**src/rtl/ctc_param_if.sv**
```systemverilog
// Serial instruction input, key matrix and status outputs of the ctc_param block.
interface ctc_param_if #(
  parameter int KR_W = 8,
  parameter int KC_W = 5
);
  logic            is;
  logic [KC_W-1:0] kc;
  logic            sync;
  logic            ws;
  logic [KR_W-1:0] kr;
  logic [3:0]      ptr;
  logic            kflag;
  logic [7:0]      kcode;

  modport master (
    output is, kc,
    input  sync, ws, kr, ptr, kflag, kcode
  );

  modport slave (
    input  is, kc,
    output sync, ws, kr, ptr, kflag, kcode
  );
endinterface

```
**src/rtl/ctc_param.sv**
```systemverilog
// Control and timing block: word timing, serial instruction decode, pointer, ws gate, key scan.
// Define CTC_KEY_DEBOUNCE_EN to require the same key candidate in two consecutive words.
module ctc_param #(
  parameter int NDIGIT = 14,
  parameter int KR_W   = 8,
  parameter int KC_W   = 5
) (
  input  logic        cph2,
  input  logic        pon,
  ctc_param_if.slave  bus
);

  localparam int       W     = 4 * NDIGIT;
  localparam logic [5:0] LAST  = 6'(W - 1);
  localparam logic [5:0] SYNC0 = 6'(W - 10);
  localparam logic [3:0] PMAX  = 4'(NDIGIT - 1);
  localparam logic [3:0] RLAST = 4'(KR_W - 1);

  typedef enum logic [1:0] {
    WS_OFF,
    WS_P,
    WS_WP,
    WS_WORD
  } ws_mode_t;

  logic [5:0]      cnt;
  logic            sync_r;
  logic [8:0]      sbuf;
  logic [9:0]      ir;
  ws_mode_t        mode;
  logic [3:0]      ptr;
  logic [3:0]      row;
  logic [KR_W-1:0] kr;
  logic            kflag;
  logic [7:0]      kcode;
  logic            lockout;
  logic            cand_v;
  logic [7:0]      cand;

  logic            wend;
  logic            hit;
  logic [3:0]      col;
  logic            take;
  logic            word_v;
  logic [7:0]      word_c;
  logic [9:0]      ir_next;
  logic            op_clear;
  logic            kflag_eff;
  logic            qualified;
  logic            key_evt;
  logic [3:0]      ptr_next;
  logic            ws_c;

  function automatic ws_mode_t decode_mode(input logic [9:0] v);
    ws_mode_t m;
    m = WS_OFF;
    if (v[1:0] == 2'b10) begin
      case (v[4:2])
        3'b000:  m = WS_P;
        3'b001:  m = WS_WP;
        3'b111:  m = WS_WORD;
        default: m = WS_OFF;
      endcase
    end
    return m;
  endfunction

  always_comb begin
    col = '0;
    for (int unsigned i = KC_W; i > 0; i--) begin
      if (bus.kc[i-1]) col = 4'(i - 1);
    end
  end

  // The sample taken on the word-end edge still belongs to the word being closed.
  always_comb begin
    wend      = (cnt == LAST);
    hit       = |bus.kc;
    take      = hit && (!cand_v || (row < cand[3:0]));
    word_v    = cand_v || hit;
    word_c    = take ? {col, row} : cand;
    ir_next   = {bus.is, sbuf};
    op_clear  = (ir == '0);
    kflag_eff = kflag && !op_clear;
    key_evt   = word_v && qualified && !kflag_eff && !lockout;
  end

  always_comb begin
    ptr_next = ptr;
    if (ir[1:0] == 2'b00) begin
      case (ir[3:2])
        2'b11:   ptr_next = (ir[9:6] > PMAX) ? PMAX : ir[9:6];
        2'b01:   ptr_next = (ptr == PMAX) ? '0 : ptr + 4'd1;
        2'b10:   ptr_next = (ptr == '0) ? PMAX : ptr - 4'd1;
        default: ptr_next = ptr;
      endcase
    end
  end

`ifdef CTC_KEY_DEBOUNCE_EN
  logic       deb_v;
  logic [7:0] deb;

  assign qualified = deb_v && (deb == word_c);

  always_ff @(posedge cph2 or posedge pon) begin
    if (pon) begin
      deb_v <= 1'b0;
      deb   <= '0;
    end else if (wend) begin
      deb_v <= word_v;
      deb   <= word_c;
    end
  end
`else
  assign qualified = 1'b1;
`endif

  always_ff @(posedge cph2 or posedge pon) begin
    if (pon) begin
      cnt     <= '0;
      sync_r  <= 1'b0;
      sbuf    <= '0;
      ir      <= '0;
      mode    <= WS_OFF;
      ptr     <= '0;
      row     <= '0;
      kr      <= {{(KR_W-1){1'b0}}, 1'b1};
      kflag   <= 1'b0;
      kcode   <= '0;
      lockout <= 1'b0;
      cand_v  <= 1'b0;
      cand    <= '0;
    end else begin
      cnt    <= wend ? '0 : cnt + 6'd1;
      sync_r <= !wend && ((cnt + 6'd1) >= SYNC0);
      if (sync_r) sbuf <= ir_next[9:1];

      if (wend || (row == RLAST)) begin
        row <= '0;
        kr  <= {{(KR_W-1){1'b0}}, 1'b1};
      end else begin
        row <= row + 4'd1;
        kr  <= {kr[KR_W-2:0], 1'b0};
      end

      if (wend) begin
        ir      <= ir_next;
        mode    <= decode_mode(ir_next);
        ptr     <= ptr_next;
        kflag   <= kflag_eff || key_evt;
        if (key_evt) kcode <= word_c;
        lockout <= word_v && (lockout || key_evt);
        cand_v  <= 1'b0;
      end else if (take) begin
        cand_v <= 1'b1;
        cand   <= {col, row};
      end
    end
  end

  always_comb begin
    case (mode)
      WS_P:    ws_c = (cnt[5:2] == ptr);
      WS_WP:   ws_c = (cnt[5:2] <= ptr);
      WS_WORD: ws_c = 1'b1;
      default: ws_c = 1'b0;
    endcase
  end

  assign bus.ws    = ws_c;
  assign bus.sync  = sync_r;
  assign bus.kr    = kr;
  assign bus.ptr   = ptr;
  assign bus.kflag = kflag;
  assign bus.kcode = kcode;

endmodule
```
**src/flat_wrapper.sv**
```systemverilog
// flat-port wrapper written by rule: the top's interface ports become plain ports
module ctc_param_flat 
#(
  parameter int NDIGIT = 14,
  parameter int KR_W   = 8,
  parameter int KC_W   = 5
)
  (cph2, pon, bus_is, bus_kc, bus_sync, bus_ws, bus_kr, bus_ptr, bus_kflag, bus_kcode);
  ctc_param_if #(.KR_W(KR_W), .KC_W(KC_W)) bus_i ();
  input  logic cph2;
  input  logic pon;
  input wire logic [$bits(bus_i.is)-1:0] bus_is;
  input wire logic [$bits(bus_i.kc)-1:0] bus_kc;
  output wire logic [$bits(bus_i.sync)-1:0] bus_sync;
  output wire logic [$bits(bus_i.ws)-1:0] bus_ws;
  output wire logic [$bits(bus_i.kr)-1:0] bus_kr;
  output wire logic [$bits(bus_i.ptr)-1:0] bus_ptr;
  output wire logic [$bits(bus_i.kflag)-1:0] bus_kflag;
  output wire logic [$bits(bus_i.kcode)-1:0] bus_kcode;
  assign bus_i.is = bus_is;
  assign bus_i.kc = bus_kc;
  assign bus_sync = bus_i.sync;
  assign bus_ws = bus_i.ws;
  assign bus_kr = bus_i.kr;
  assign bus_ptr = bus_i.ptr;
  assign bus_kflag = bus_i.kflag;
  assign bus_kcode = bus_i.kcode;
  ctc_param #(.NDIGIT(NDIGIT), .KR_W(KR_W), .KC_W(KC_W)) u_core (.cph2(cph2), .pon(pon), .bus(bus_i));
endmodule
```
**config.mk**
```make
export PLATFORM = ihp-sg13g2
export DESIGN_NAME = ctc_param_flat
export DESIGN_NICKNAME = d
export VERILOG_FILES = /design/src/rtl/ctc_param_if.sv /design/src/rtl/ctc_param.sv /design/src/flat_wrapper.sv
export SDC_FILE = /design/constraint.sdc
export NUM_CORES = 1
export LEC_CHECK = 0
export ABC_AREA = 1
export BUFFER_PORTS_ARGS = -buffer_cell sg13g2_buf_2
export CAP_MARGIN = 0
export CORE_UTILIZATION = 45
export CTS_CLUSTER_SIZE = 4
export DETAILED_ROUTE_END_ITERATION = 6
export PLACE_DENSITY = 0.65
export SLEW_MARGIN = 20
export SYNTH_ARGS = -nofsm -noshare
export SYNTH_HDL_FRONTEND = slang
export SYNTH_SLANG_ARGS = --single-unit
```
**constraint.sdc**
```tcl
create_clock -name cph2 -period 2.28 [get_ports cph2]
set_input_delay 0.342 -clock cph2 [delete_from_list [all_inputs] [get_ports cph2]]
set_output_delay 0.342 -clock cph2 [all_outputs]
set_load 0.03 [all_outputs]
```
**ihp-sg13g2_excerpts/config.mk**
```make
# Excerpt of ihp-sg13g2/config.mk
# A value set with ?= is a default, which the design's own settings replace.
export DONT_USE_CELLS += \
sg13g2_lgcp_1 \
sg13g2_sighold \
sg13g2_slgcp_1 \
sg13g2_dfrbp_2
export IO_PLACER_V ?= Metal2
export IO_PLACER_H ?= Metal3
export MIN_ROUTING_LAYER    ?= Metal2
export MAX_ROUTING_LAYER    ?= Metal5
```
**ihp-sg13g2_excerpts/tech.lef**
```lef
# Excerpt of ihp-sg13g2/lef/sg13g2_tech.lef
LAYER Metal1
  TYPE ROUTING ;
  DIRECTION HORIZONTAL ;
  PITCH 0.42 ;
  WIDTH 0.16 ;
END Metal1
LAYER Metal2
  TYPE ROUTING ;
  DIRECTION VERTICAL ;
  PITCH 0.48 ;
  WIDTH 0.20 ;
END Metal2
LAYER Metal3
  TYPE ROUTING ;
  DIRECTION HORIZONTAL ;
  PITCH 0.42 ;
  WIDTH 0.20 ;
END Metal3
LAYER Metal4
  TYPE ROUTING ;
  DIRECTION VERTICAL ;
  PITCH 0.48 ;
  WIDTH 0.20 ;
END Metal4
LAYER Metal5
  TYPE ROUTING ;
  DIRECTION HORIZONTAL ;
  PITCH 0.42 ;
  WIDTH 0.20 ;
END Metal5
# Excerpt of ihp-sg13g2/lef/sg13g2_stdcell.lef
SITE CoreSite
  CLASS CORE ;
  SIZE 0.48 BY 3.78 ;
END CoreSite
```
**ihp-sg13g2_excerpts/setRC.tcl**
```tcl
# Excerpt of ihp-sg13g2/setRC.tcl
# kohm/um and pF/um, for estimates until the routed wires are extracted.
set_layer_rc -layer Metal2 -resistance 2.53519E-03 -capacitance 1.69121E-04
set_layer_rc -layer Metal3 -resistance 1.54329E-03 -capacitance 1.82832E-04
set_layer_rc -layer Metal4 -resistance 6.31424E-04 -capacitance 1.66454E-04
set_layer_rc -layer Metal5 -resistance 6.84051E-04 -capacitance 8.57431E-05
set_wire_rc -signal -resistance 2.07259E-03 -capacitance 1.73072E-04
set_wire_rc -clock -resistance 2.48603E-03 -capacitance 1.44812E-04
```
**ihp-sg13g2_excerpts/cells.lib**
```liberty
/* Parts of the Liberty data used for synthesis and timing (excerpt, values as in the source).
   Cells: for some kinds of gate, the type with the most total area after synthesis of run 1. It
   also covers part of the worst setup path after layout of run 1. Delay tables are given for some
   arcs of that path, cut to the rows and columns near its slews and loads. Of an arc's conditions,
   only those that set its delay on the path are kept. Other cells, attributes and tables are
   omitted. */
/* ihp-sg13g2/lib/sg13g2_stdcell_typ_1p20V_25C.lib */
library (sg13g2_stdcell_typ_1p20V_25C) {
  delay_model : table_lookup;
  capacitive_load_unit (1,pf);
  leakage_power_unit : "1pW";
  time_unit : "1ns";
  voltage_unit : "1V";
  nom_temperature : 25;
  nom_voltage : 1.2;
  operating_conditions (sg13g2_stdcell_typ_1p20V_25C) {
    process : 1;
    temperature : 25;
    voltage : 1.2;
  }
  lu_table_template (TIMING_DELAY_7x7ds1) {
    variable_1 : input_net_transition;
    variable_2 : total_output_net_capacitance;
  }
  cell (sg13g2_buf_2) {
    area : 9.072;
    pin (X) {
      direction : "output";
      function : "A";
      max_capacitance : 0.6;
      timing () {
        related_pin : "A";
        timing_sense : positive_unate;
        timing_type : combinational;
        cell_rise (TIMING_DELAY_7x7ds1) {
          index_1 ("0.0966, 0.174, 0.3294");
          index_2 ("0.001, 0.0468, 0.078");
          values ( \
            "0.0935084, 0.164723, 0.20844", \
            "0.117733, 0.190429, 0.234213", \
            "0.152792, 0.229717, 0.272788" \
          );
        }
      }
    }
    pin (A) {
      direction : "input";
      capacitance : 0.00261926;
    }
  }
  cell (sg13g2_dfrbpq_1) {
    area : 48.9888;
    cell_leakage_power : 510.516;
    pin (Q) {
      direction : "output";
      function : "IQ";
      max_capacitance : 0.3;
    }
    pin (CLK) {
      direction : "input";
      capacitance : 0.00276968;
    }
    pin (D) {
      direction : "input";
      capacitance : 0.00141962;
    }
    pin (RESET_B) {
      direction : "input";
      capacitance : 0.00508666;
    }
    ff (IQ,IQN) {
      clear : "RESET_B'";
      clocked_on : "CLK";
      next_state : "D";
    }
  }
  cell (sg13g2_nand2_1) {
    area : 7.2576;
    cell_leakage_power : 81.2456;
    pin (Y) {
      direction : "output";
      function : "!(A*B)";
      max_capacitance : 0.3;
    }
    pin (A) {
      direction : "input";
      capacitance : 0.00288593;
    }
    pin (B) {
      direction : "input";
      capacitance : 0.00297812;
    }
  }
  cell (sg13g2_nand3b_1) {
    area : 12.7008;
    pin (Y) {
      direction : "output";
      function : "!(!A_N*B*C)";
      max_capacitance : 0.3;
      timing () {
        related_pin : "B";
        timing_sense : negative_unate;
        timing_type : combinational;
        cell_fall (TIMING_DELAY_7x7ds1) {
          index_1 ("0.0186, 0.0966, 0.174, 0.3294");
          index_2 ("0.001, 0.0234");
          values ( \
            "0.0562315, 0.19242", \
            "0.0810279, 0.225939", \
            "0.0980159, 0.25704", \
            "0.121287, 0.31072" \
          );
        }
      }
    }
    pin (A_N) {
      direction : "input";
      capacitance : 0.00222256;
    }
    pin (B) {
      direction : "input";
      capacitance : 0.00297309;
    }
    pin (C) {
      direction : "input";
      capacitance : 0.00298984;
    }
  }
  cell (sg13g2_nor3_1) {
    area : 9.072;
    pin (Y) {
      direction : "output";
      function : "!(A+B+C)";
      max_capacitance : 0.3;
      timing () {
        related_pin : "C";
        timing_sense : negative_unate;
        timing_type : combinational;
        cell_rise (TIMING_DELAY_7x7ds1) {
          index_1 ("0.0186, 0.0966");
          index_2 ("0.001, 0.0234, 0.039");
          values ( \
            "0.05497, 0.255903, 0.392517", \
            "0.079928, 0.28532, 0.42247" \
          );
        }
      }
    }
    pin (A) {
      direction : "input";
      capacitance : 0.00301098;
    }
    pin (B) {
      direction : "input";
      capacitance : 0.00302226;
    }
    pin (C) {
      direction : "input";
      capacitance : 0.00289876;
    }
  }
  cell (sg13g2_o21ai_1) {
    area : 9.072;
    cell_leakage_power : 126.64;
    pin (Y) {
      direction : "output";
      function : "!((A1+A2)*B1)";
      max_capacitance : 0.3;
      timing () {
        related_pin : "B1";
        timing_sense : negative_unate;
        timing_type : combinational;
        when : "(!A1 * A2)";
        cell_fall (TIMING_DELAY_7x7ds1) {
          index_1 ("0.0186, 0.0966");
          index_2 ("0.001, 0.0234");
          values ( \
            "0.0305325, 0.125421", \
            "0.0513187, 0.164905" \
          );
        }
      }
    }
    pin (A1) {
      direction : "input";
      capacitance : 0.00337155;
    }
    pin (A2) {
      direction : "input";
      capacitance : 0.0033406;
    }
    pin (B1) {
      direction : "input";
      capacitance : 0.00320963;
    }
  }
}
```
==> Cells and area after synthesis of run 1, for the excerpt's cell types <==
{ "synth_cells_by_type": {"columns": ["cell", "n", "area_um2"], "rows": [
  ["dfrbpq_1", 63, 3086.3],
  ["nand2_1", 78, 566.1],
  ["o21ai_1", 32, 290.3],
  ["nand3b_1", 3, 38.1],
  ["buf_2", 3, 27.2],
  ["nor3_1", 2, 18.1],
  ["other types (20)", 160, 1317.1],
  ["all cells", 341, 5343.2]
]} }

==> Slew, load and delay along the final worst setup path of run 1 <==
With extracted wires. A load is pins plus wire; the timer also models wire resistance, so a delay can differ from the table's value at that load.
{ "layout_path_start": {"path_type": "reg-to-output", "launch_clock_arrival_ns": 0.3310} }
{ "layout_path_arcs": {"columns": ["cell", "arc", "edges", "wire_delay_in_ns", "input_transition_ns", "fanout", "load_pF", "arc_delay_ns", "t_out_ns"], "rows": [
  ["dfrbpq_1", "CLK to Q", "rise to rise", 0.0000, 0.0298, 5, 0.0210, 0.2200, 0.5509],
  ["inv_1", "A to Y", "rise to fall", 0.0003, 0.0926, 5, 0.0210, 0.1070, 0.6582],
  ["nand2_1", "A to Y", "fall to rise", 0.0003, 0.0876, 1, 0.0039, 0.0520, 0.7105],
  ["o21ai_1", "B1 to Y", "rise to fall", 0.0000, 0.0411, 2, 0.0079, 0.0674, 0.7780],
  ["nor3_1", "C to Y", "fall to rise", 0.0001, 0.0757, 2, 0.0079, 0.1360, 0.9140],
  ["nand3b_1", "B to Y", "rise to fall", 0.0000, 0.1428, 2, 0.0118, 0.1650, 1.0790],
  ["nor2_1", "B to Y", "fall to rise", 0.0002, 0.1296, 1, 0.0034, 0.0802, 1.1595],
  ["nor2_1", "B to Y", "rise to fall", 0.0000, 0.0658, 1, 0.0041, 0.0440, 1.2035],
  ["nor2_1", "B to Y", "fall to rise", 0.0000, 0.0286, 1, 0.0107, 0.0961, 1.2997],
  ["buf_2", "A to X", "rise to rise", 0.0002, 0.1035, 1, 0.0324, 0.1442, 1.4442]
]} }
{ "layout_path_end": {"arrival_time_ns": 1.4447, "required_ns": 1.9380, "path_slack_ns": 0.4933} }

==> metrics.txt, run 1 <==
Clock Tree Root=buf_4; Core ar.=11500 µm²; Tmin final=1.79 ns; Mapped Cells=341; Reg2Reg Capture Point=u_core.bus.kr[2]; CP Data Arrival Time=1.44 ns; max-fanout violation count=1; Wirelength per Cell=20.8 µm; R2R setup slack=0.81 ns; max incr delay on CP=0.22 ns; initial antenna violation count=0; Crit-path slowest cell=dfrbpq_1; share of cells above drive strength 1=13.6%; pwr dens=415 nW/µm²; Max Clock Skew=0.00690 ns; Worst-path clk slew=0.03 ns; status=complete, but fails checks; register area share after synthesis=57.8%; Yosys reg bits=63; Worst-Margin Slew=0.376 ns; CTS-repair resized insts=0; worst hold path class=in -> reg; Die Ht=144 µm; GPL Wtd Cong=0.455; Worst-Skew Late Latency=0.33 ns; CP endpoint kind=primary output; setup TNS=0 ns; main area contributors after synthesis=dfrbpq_1 (58%), nand2_1 (11%), o21ai_1 (5.4%); number of global-route vias before repair=2367; diode count=0; number of remaining DRC errors=0; Synth Net Count=349; detailed-route vias per instance=5.68; Critical Path Start=u_core.bus.ptr[2]; synthesis-to-finish area growth=14.5%; hold_buf cts=0; Slew Limit Fails=0; Metal4 wire length=62 µm; RSZ-0062 raised after global routing=false; Primary FF master, synth=dfrbpq_1; top cell type's share of synthesized area=57.8%; # Taps=0; Max clock buf depth=2; post-place setup slack=0.695 ns; Worst R2R Start=u_core.cnt[2]; first-pass GRT wire length=13900 µm; wire length on Metal3=3700 µm; GR Util All Layers=6.14%; synth warn=1; maximum clock frequency=560 MHz; Slew headroom=85.0%; H-tree Lvls=4; WL final=8390 µm; clk sink count=63; final worst slack=0.493 ns; Peak VDD IR=5800 µV; input/output buffers=30; filler cell count=657; via count=2294; R2R depth=6; Final ANT Viol Nets=0; crit start category=flop; DR pass1 iterations=4; mean post-synth cell area=15.7 µm²; initial core utilization=46.5%; crit share post-route=78.4%; CTS tree=done; Setup Buffers After CTS=0; largest net degree at the start of global routing=17; Mapped Area=5340 µm²; CP required=1.94 ns; Detail Placement HPWL=6430 µm; Max-cap violations=0; final setup vio count=0; CTS Buf Count=17; grt ovf=0; Yosys top cell by area=dfrbpq_1; Netlist cell types=26; critical-path cell list=inv_1, nand2_1, o21ai_1, nor3_1, nand3b_1, nor2_1, nor2_1, nor2_1, buf_2; LEAKAGE=0.365 µW; Critical Setup Path Class=reg -> out; CP dominant cell by count=nor2_1; Final Hold Viols=0; num ports=31; wire length on Metal2=4620 µm; Worst Setup EP=bus_ws; Die W=144 µm; DR iter-0 viols=113; Rows=28; failing checks=max-fanout violations; CP max FO=5; layout net count=413; die area=20700 µm²
## layout make-up
class                   instances  area (µm²)  share of cell area [%]
clock buffers                  17         392                    6.41
clock inverters                 1        5.44                  0.0890
inverters                      41         230                    3.77
multi-input cells             229        1960                    32.1
flip-flops and latches         63        3090                    50.5
repair buffers                 53         439                    7.18
## routing by layer
layer	GRT usage, %	vias to the layer above	part of all wire (%)
Metal2	15.4	992	55
Metal3	9.79	21	44
Metal5	0	-	0.15
Metal4	0.0452	2	0.74
Metal1	-	1279	-
## synthesized netlist by cell type (2+ instances only)
library cell / count
o21ai_1: 32
a22oi_1: 5
inv_1: 39
nand2_1: 78
a21oi_1: 13
buf_2: 3
nand2_2: 3
nor3_1: 2
nor2_2: 2
xnor2_1: 2
nand3b_1: 3
nand2b_1: 5
nand3_1: 25
dfrbpq_1: 63
nor2b_1: 10
and2_1: 2
buf_1: 5
mux2_1: 3
nand4_1: 3
nor2_1: 37
## worst min-delay path by stage
stage | slack [ns] | from | to | cells past startpoint
2_1_floorplan | 0.23 | u_core.bus.kr[0] | u_core.bus.kr[1] | 1
3_3_place_gp | 0.25 | u_core.bus.kr[0] | u_core.bus.kr[1] | 1
4_1_cts | 0.17 | bus_is | u_core.ir[9] | 3
6_report | 0.19 | bus_is | u_core.ir[9] | 3
5_1_grt | 0.16 | bus_is | u_core.ir[9] | 3
3_5_place_dp | 0.24 | u_core.bus.kr[0] | u_core.bus.kr[1] | 1
## registers in the layout (all words and copies together) (netlist names), 4 cells and up
register          cells
u_core.bus.kcode      8
u_core.bus.kr         8
u_core.bus.ptr        4
u_core.cand           8
u_core.cnt            6
u_core.ir            10
u_core.row            4
u_core.sbuf           9
## power breakdown
part,internal [µW],switching (µW)
combinational,59.9,124
clock,529,287
sequential,1530,9.48
total,2120,421
## placed cells by master, fill, tap and decap left out, types with 3 or more instances in the layout
master,Yosys,routed
nand2_1,78,78
dfrbpq_1,63,63
inv_1,39,40
nor2_1,37,37
o21ai_1,32,32
buf_2,3,30
nand3_1,25,25
buf_1,5,23
buf_8,0,16
a21oi_1,13,13
nor2b_1,10,10
nand2b_1,5,5
a22oi_1,5,5
mux2_1,3,3
nand4_1,3,3
nand3b_1,3,3
nand2_2,3,3
## logic make-up after synthesis
logic type	Yosys count	share of synthesized area, %
simple gates	171	25.7
flops	63	57.8
compound gates	52	9.16
buf+inv	49	5.50
xor+xnor	3	0.815
mux	3	1.02
## stage by stage
| stage | cells | total power (µW) | hold WS, ns | util, % | area, µm² |
|---|---|---|---|---|---|
| after floorplan | 341 | 1680 | 0.232 | - | 5340 |
| final | 404 | 2540 | 0.187 | 53.3 | 6120 |
| after global placement | 386 | 1730 | 0.247 | 49.8 | 5720 |
| after global routing | 404 | 2640 | 0.158 | 53.3 | 6120 |
| after detailed placement | 386 | 1740 | 0.239 | 49.8 | 5720 |
| after CTS | 404 | 2560 | 0.174 | 53.3 | 6120 |
## critical path: cells and delay by family (launching register included)
kind	cells	cell delay [ns]
simple gates	6	0.57
buf+inv	2	0.25
flops	1	0.22
compound gates	1	0.07
Power figures use the tool's default switching activity.
==> run 2: changes to the inputs <==
- ABC_AREA: 1 -> 0
- clock period: 2.28 -> 1.7 ns (I/O delays scaled with it)
==> run 2 against run 1 <==
Compared with the run above: the flow still finishes with violations (max-fanout violations); global-route usage down 0.39 points; clock skew down 0.0041 ns; first-iteration DRC count is 6.2% higher; largest cell class unchanged; worst hold slack got worse by 0.060 ns; non-clock buffer count rose by 5; combinational power fell by 78%; critical path depth fell by 2; clock-buffer cell count is the same; flip-flop and latch count unchanged; register-to-register slack lost 0.51 ns.
==> metrics.txt, run 2 <==
R2R setup slack=0.30 ns; Max-cap violations=0; CP Buf/Inv Count=1; busiest grt layer=Metal2; GPL Wtd Cong=0.474; design internal power=2700 µW; Setup Buffers After CTS=0; most numerous cell in the Yosys netlist=dfrbpq_1; wire length on Metal2=4260 µm; Critical Path Stages=7; LEAKAGE=0.368 µW; Metal2 Use GR=14.5%; pwr dens=508 nW/µm²; initial core utilization=46.6%; DR pass1 iterations=4; largest net degree at the start of global routing=17; Max Clock Skew=0.00278 ns; Reg2Reg Capture Point=u_core.cand[4]; max-fanout violation count=1; first-pass GRT wire length=13600 µm; final worst slack=0.123 ns; number of remaining DRC errors=0; CP Data Arrival Time=1.32 ns; Synth Net Count=284; Die Ht=144 µm; synthesis-to-finish area growth=14.2%; Rows=28; Worst-Margin Slew=0.284 ns; Final Hold Viols=0; Critical Setup Path Class=reg -> out; diode count=0; Tmin final=1.58 ns; Comb power frac=1.3%; Peak VDD IR=3540 µV; net switching power=423 µW; DR iter-0 viols=120; commonest cells after routing, fill and taps aside=dfrbpq_1 (61), mux2_1 (39), buf_2 (31); # Taps=0; Largest Register=u_core.ir; top cell type's share of synthesized area=57.4%; register area share after synthesis=57.4%; critical-path cell list=nor2b_1, a221oi_1, a21oi_1, o21ai_1, nand2_1, a22oi_1, buf_2; Worst R2R Start=u_core.row[0]; Worst path top cell family by delay=compound AO/OA/AOI/OAI gates; Netlist cell types=30; Worst-path clk slew=0.03 ns; grt ovf=0; Metal4 wire length=84 µm; sw frac=13.6%; CTS Buf Count=17; R2R depth=6; CP required=1.44 ns; layout net count=347; Die W=144 µm; num ports=31; mean post-synth cell area=19.5 µm²; max incr delay on CP=0.22 ns; Worst-Skew Late Latency=0.33 ns; synth warn=1; wire length on Metal3=3660 µm; largest registers=u_core.ir: 10 flops, u_core.sbuf: 9 flops; Mapped Cells=276; Core ar.=11500 µm²; commonest cells in the synthesized netlist=dfrbpq_1 (63), mux2_1 (39), o21ai_1 (29), inv_1 (19), nor2_1 (19); Crit-path slowest cell=dfrbpq_1; Detail Placement HPWL=6010 µm; sequential power share=63.4%; die area=20800 µm²; Critical Path Start=u_core.cnt[2]; most common cell after layout, fill and taps aside=dfrbpq_1; Slew headroom=88.7%; Yosys top cell by area=dfrbpq_1; CP max FO=5; H-tree Lvls=4; Slew Limit Fails=0; Wirelength per Cell=23.7 µm; crit start category=flop; crit share post-route=92.8%; input/output buffers=30; GR Util All Layers=5.75%; Metal3 Use GR=9.18%; Largest register FFs=10; Clock power frac=35.3%; worst hold path class=in -> reg; Final ANT Viol Nets=0; failing checks=max-fanout violations; detailed-route vias per instance=6.07; Mapped Area=5380 µm²; number of global-route vias before repair=2172; main area contributors after synthesis=dfrbpq_1 (57%), mux2_1 (13%), o21ai_1 (4.9%); CTS tree=done; CTS-repair resized insts=0; Worst Setup EP=bus_ws; GR Layer Usage Metal4=0%; share of cells above drive strength 1=16.0%; Yosys reg bits=63; hold_buf cts=0; final setup vio count=0; clk sink count=63; RSZ-0062 raised after global routing=false; post-place setup slack=0.301 ns; setup TNS=0 ns; Clock Tree Root=buf_4; via count=2052; status=complete, but fails checks; initial antenna violation count=0; Max clock buf depth=2; Primary FF master, synth=dfrbpq_1; WL final=8010 µm; CP endpoint kind=primary output; maximum clock frequency=634 MHz
==> run 2: cell types whose count changed after synthesis, sizes merged, moves of 4 or more <==
cell    delta
a221oi     +4
and2       +7
buf        +6
inv       -22
mux2      +36
nand2     -65
nand3     -19
nor2      -19
nor2b      -5
xnor2      +4
==> run 2: cell type report <==
type / count / area [µm²]
fill: 662 / 5390
sequential: 63 / 3090
multi-input combinational: 180 / 2080
timing repair buffer: 58 / 477
clock buffer: 17 / 392
inverter: 19 / 103
clock inverter: 1 / 5.44
==> run 2: worst min path at each step <==
stage	startpoint	endpoint	cells past startpoint
after floorplan	u_core.bus.kr[0]	u_core.bus.kr[1]	1
after global placement	u_core.bus.kr[0]	u_core.bus.kr[1]	1
after detailed placement	u_core.bus.kr[0]	u_core.bus.kr[1]	1
after CTS	bus_is	u_core.ir[9]	2
after global routing	bus_is	u_core.ir[9]	2
final	bus_is	u_core.ir[9]	2
==> run 2: power groups by stage <==
| stage | sequential, µW | clock [µW] | combinational (µW) |
|---|---|---|---|
| after floorplan | 2000 | 0 | 22.1 |
| after global placement | 2000 | 0 | 40.3 |
| after detailed placement | 2000 | 0 | 42.1 |
| after CTS | 1980 | 1120 | 42.2 |
| after global routing | 1980 | 1180 | 46.8 |
| final | 1980 | 1100 | 41.4 |
==> run 2: stage by stage <==
step | std cells | cell area (µm²) | hold slack (ns) | util [%] | power [µW]
after CTS | 338 | 6130 | 0.114 | 53.1 | 3140
final | 338 | 6140 | 0.127 | 53.3 | 3120
after global placement | 320 | 5730 | 0.246 | 49.7 | 2040
after floorplan | 276 | 5380 | 0.237 | - | 2020
after global routing | 338 | 6140 | 0.107 | 53.3 | 3200
after detailed placement | 320 | 5730 | 0.244 | 49.7 | 2040
==> run 2: cells by family (layout without fill, tap and decap cells) <==
family	after synthesis	count (layout)	share of synthesized area [%]
AOI/OAI and AO/OA	49	49	8.94
xor gates and xnor gates	9	9	2.43
buffers and inverters	33	95	4.25
DFF	63	63	57.4
muxes	39	39	13.2
and+or+nand+nor	83	83	13.9
==> run 2: worst reg2reg max path: stages, from the launching register on <==
cell and delay (ns):
dfrbpq_1 0.24, nand2b_1 0.13, a221oi_1 0.16, a221oi_1 0.13, or2_1 0.24, nor2_2 0.19
mux2_1 0.20
==> run 2: layer usage <==
metal	vias up	part of all wire, %
Metal5	-	0
Metal2	905	53
Metal1	1134	-
Metal3	13	46
Metal4	0	1.0
==> run 3: changes to the inputs <==
- CORE_ASPECT_RATIO: unset -> 1.2
==> run 3 against run 2 <==
Compared with the run above: the run still ends with max-fanout violations unresolved; non-clock buffer count decreased by 2; critical path depth stayed put; clock skew hardly changed; worst hold slack barely moved; utilization shrank 0.71 points; wire length grew 0.75%; highest routed layer unchanged; sequential share of layout area up 0.22 points; largest cell class unchanged; flip-flop and latch count is the same; largest power group unchanged; total power hardly changed; cell area is 0.38% lower; sequential power is essentially flat.
==> metrics.txt, run 3 (synthesized netlist as in run 2, its figures left out) <==
Clock Tree Root=buf_4; Slew Limit Fails=0; Detail Placement HPWL=6080 µm; CTS tree=done; CP max FO=5; maximum clock frequency=653 MHz; Worst-Margin Slew=0.315 ns; Setup Buffers After CTS=0; sw frac=13.6%; Total Power=3120 µW; Max-cap violations=0; sequential power share=63.4%; Peak VDD IR=4480 µV; CP endpoint kind=primary output; pwr dens=510 nW/µm²; initial antenna violation count=0; Clock power frac=35.3%; H-tree Lvls=4; input/output buffers=30; Max clock buf depth=2; DR iter-0 viols=94; LEAKAGE=0.381 µW; Metal4 wire length=148 µm; crit share post-route=90.1%; diode count=0; largest registers=u_core.ir: 10 flops, u_core.sbuf: 9 flops; Largest Register=u_core.ir; synthesis-to-finish area growth=13.8%; filler cell count=646; Final ANT Viol Nets=0; Max Clock Skew=0.00295 ns; most common cell after layout, fill and taps aside=dfrbpq_1; largest net degree at the start of global routing=17; Worst-path clk slew=0.03 ns; detailed-route vias per instance=6.06; initial core utilization=46.2%; Largest register FFs=10; num ports=31; setup TNS=0 ns; first-pass GRT wire length=13100 µm; final setup vio count=0; Die Ht=155 µm; WL final=8070 µm; failing checks=max-fanout violations; DR pass1 iterations=4; design internal power=2700 µW; Final Hold Viols=0; Core ar.=11600 µm²; Die W=135 µm; clk sink count=63; Rows=31; wire length on Metal2=4430 µm; number of remaining DRC errors=0; wire length on Metal3=3490 µm; CTS Buf Count=17; # Taps=0; hold_buf cts=0; net switching power=423 µW; commonest cells after routing, fill and taps aside=dfrbpq_1 (60), mux2_1 (39), buf_2 (31); crit start category=flop; CP Data Arrival Time=1.28 ns; Tmin final=1.53 ns; Comb power frac=1.3%; grt ovf=0; number of global-route vias before repair=2102; share of cells above drive strength 1=16.1%; GPL Wtd Cong=0.463; max-fanout violation count=1; Worst-Skew Late Latency=0.32 ns; via count=2035; status=complete, but fails checks; Slew headroom=87.4%; Critical Setup Path Class=reg -> out; CP required=1.44 ns; Wirelength per Cell=24.0 µm; layout net count=345; RSZ-0062 raised after global routing=false; worst hold path class=in -> reg; die area=20900 µm²; GR Util All Layers=5.67%
-- run 3: metrics by stage --
| step | cells | setup WS, ns | hold WS (ns) | instance area [µm²] | utilization (%) |
|---|---|---|---|---|---|
| after floorplan | 276 | 0.133 | 0.237 | 5380 | - |
| after detailed placement | 318 | 0.274 | 0.259 | 5720 | 49.1 |
| after global placement | 318 | 0.309 | 0.241 | 5720 | 49.1 |
| after global routing | 336 | 0.0108 | 0.101 | 6120 | 52.6 |
| final | 336 | 0.168 | 0.126 | 6120 | 52.6 |
| after CTS | 336 | 0.105 | 0.109 | 6110 | 52.5 |
-- run 3: final cells by class --
cell class                      count  area (µm²)  area share, %
Clock inverter                      1        5.44         0.0889
Clock buffer                       17         392           6.40
Inverter                           19         103           1.69
Sequential cell                    63        3090           50.5
Timing Repair Buffer               56         463           7.56
Multi-Input combinational cell    180        2060           33.7
-- run 3: repair_timing --
action                                 4_1_cts  5_1_grt
setup endpoints to repair                    0        1
gates resized for setup                      0        3
endpoints found under the hold margin        0        0
-- run 3: final timing paths --
check                                      start                   to  depth (start not counted)  slack (ns)
worst max-delay path               u_core.cnt[2]               bus_ws                          7        0.17
worst min-delay path                   bus_kc[4]       u_core.cand[6]                          3        0.13
worst max register to register     u_core.row[0]       u_core.cand[3]                          6        0.29
worst min register to register  u_core.bus.kr[6]     u_core.bus.kr[7]                          1        0.27
max in group asynchronous                    pon  u_core.bus.kcode[5]                          4        0.97
min in group asynchronous                    pon       u_core.sbuf[5]                          2        0.21
-- run 3: routing by layer --
| metal | track usage, % | vias to the layer above | share of wire [%] |
|---|---|---|---|
| Metal1 | - | 1120 | - |
| Metal2 | 14.3 | 889 | 55 |
| Metal3 | 8.95 | 26 | 43 |
| Metal4 | 0 | 0 | 1.8 |
| Metal5 | 0 | - | 0 |
-- run 3: power groups by stage --
stage	Clock, µW	Sequential (µW)	Combinational (µW)
6_report	1100	1980	40.5
5_1_grt	1190	1980	45.2
4_1_cts	1120	1980	41.7
3_5_place_dp	0	2000	41.4
3_3_place_gp	0	2000	40.0
2_1_floorplan	0	2000	22.1
-- run 3: worst max-delay path, stage by stage (launching register included) --
cell and delay (ns):
dfrbpq_1 0.21, nor2b_1 0.10, a221oi_1 0.16, a21oi_1 0.08, o21ai_1 0.10, nand2_1 0.08
a22oi_1 0.10, buf_2 0.14
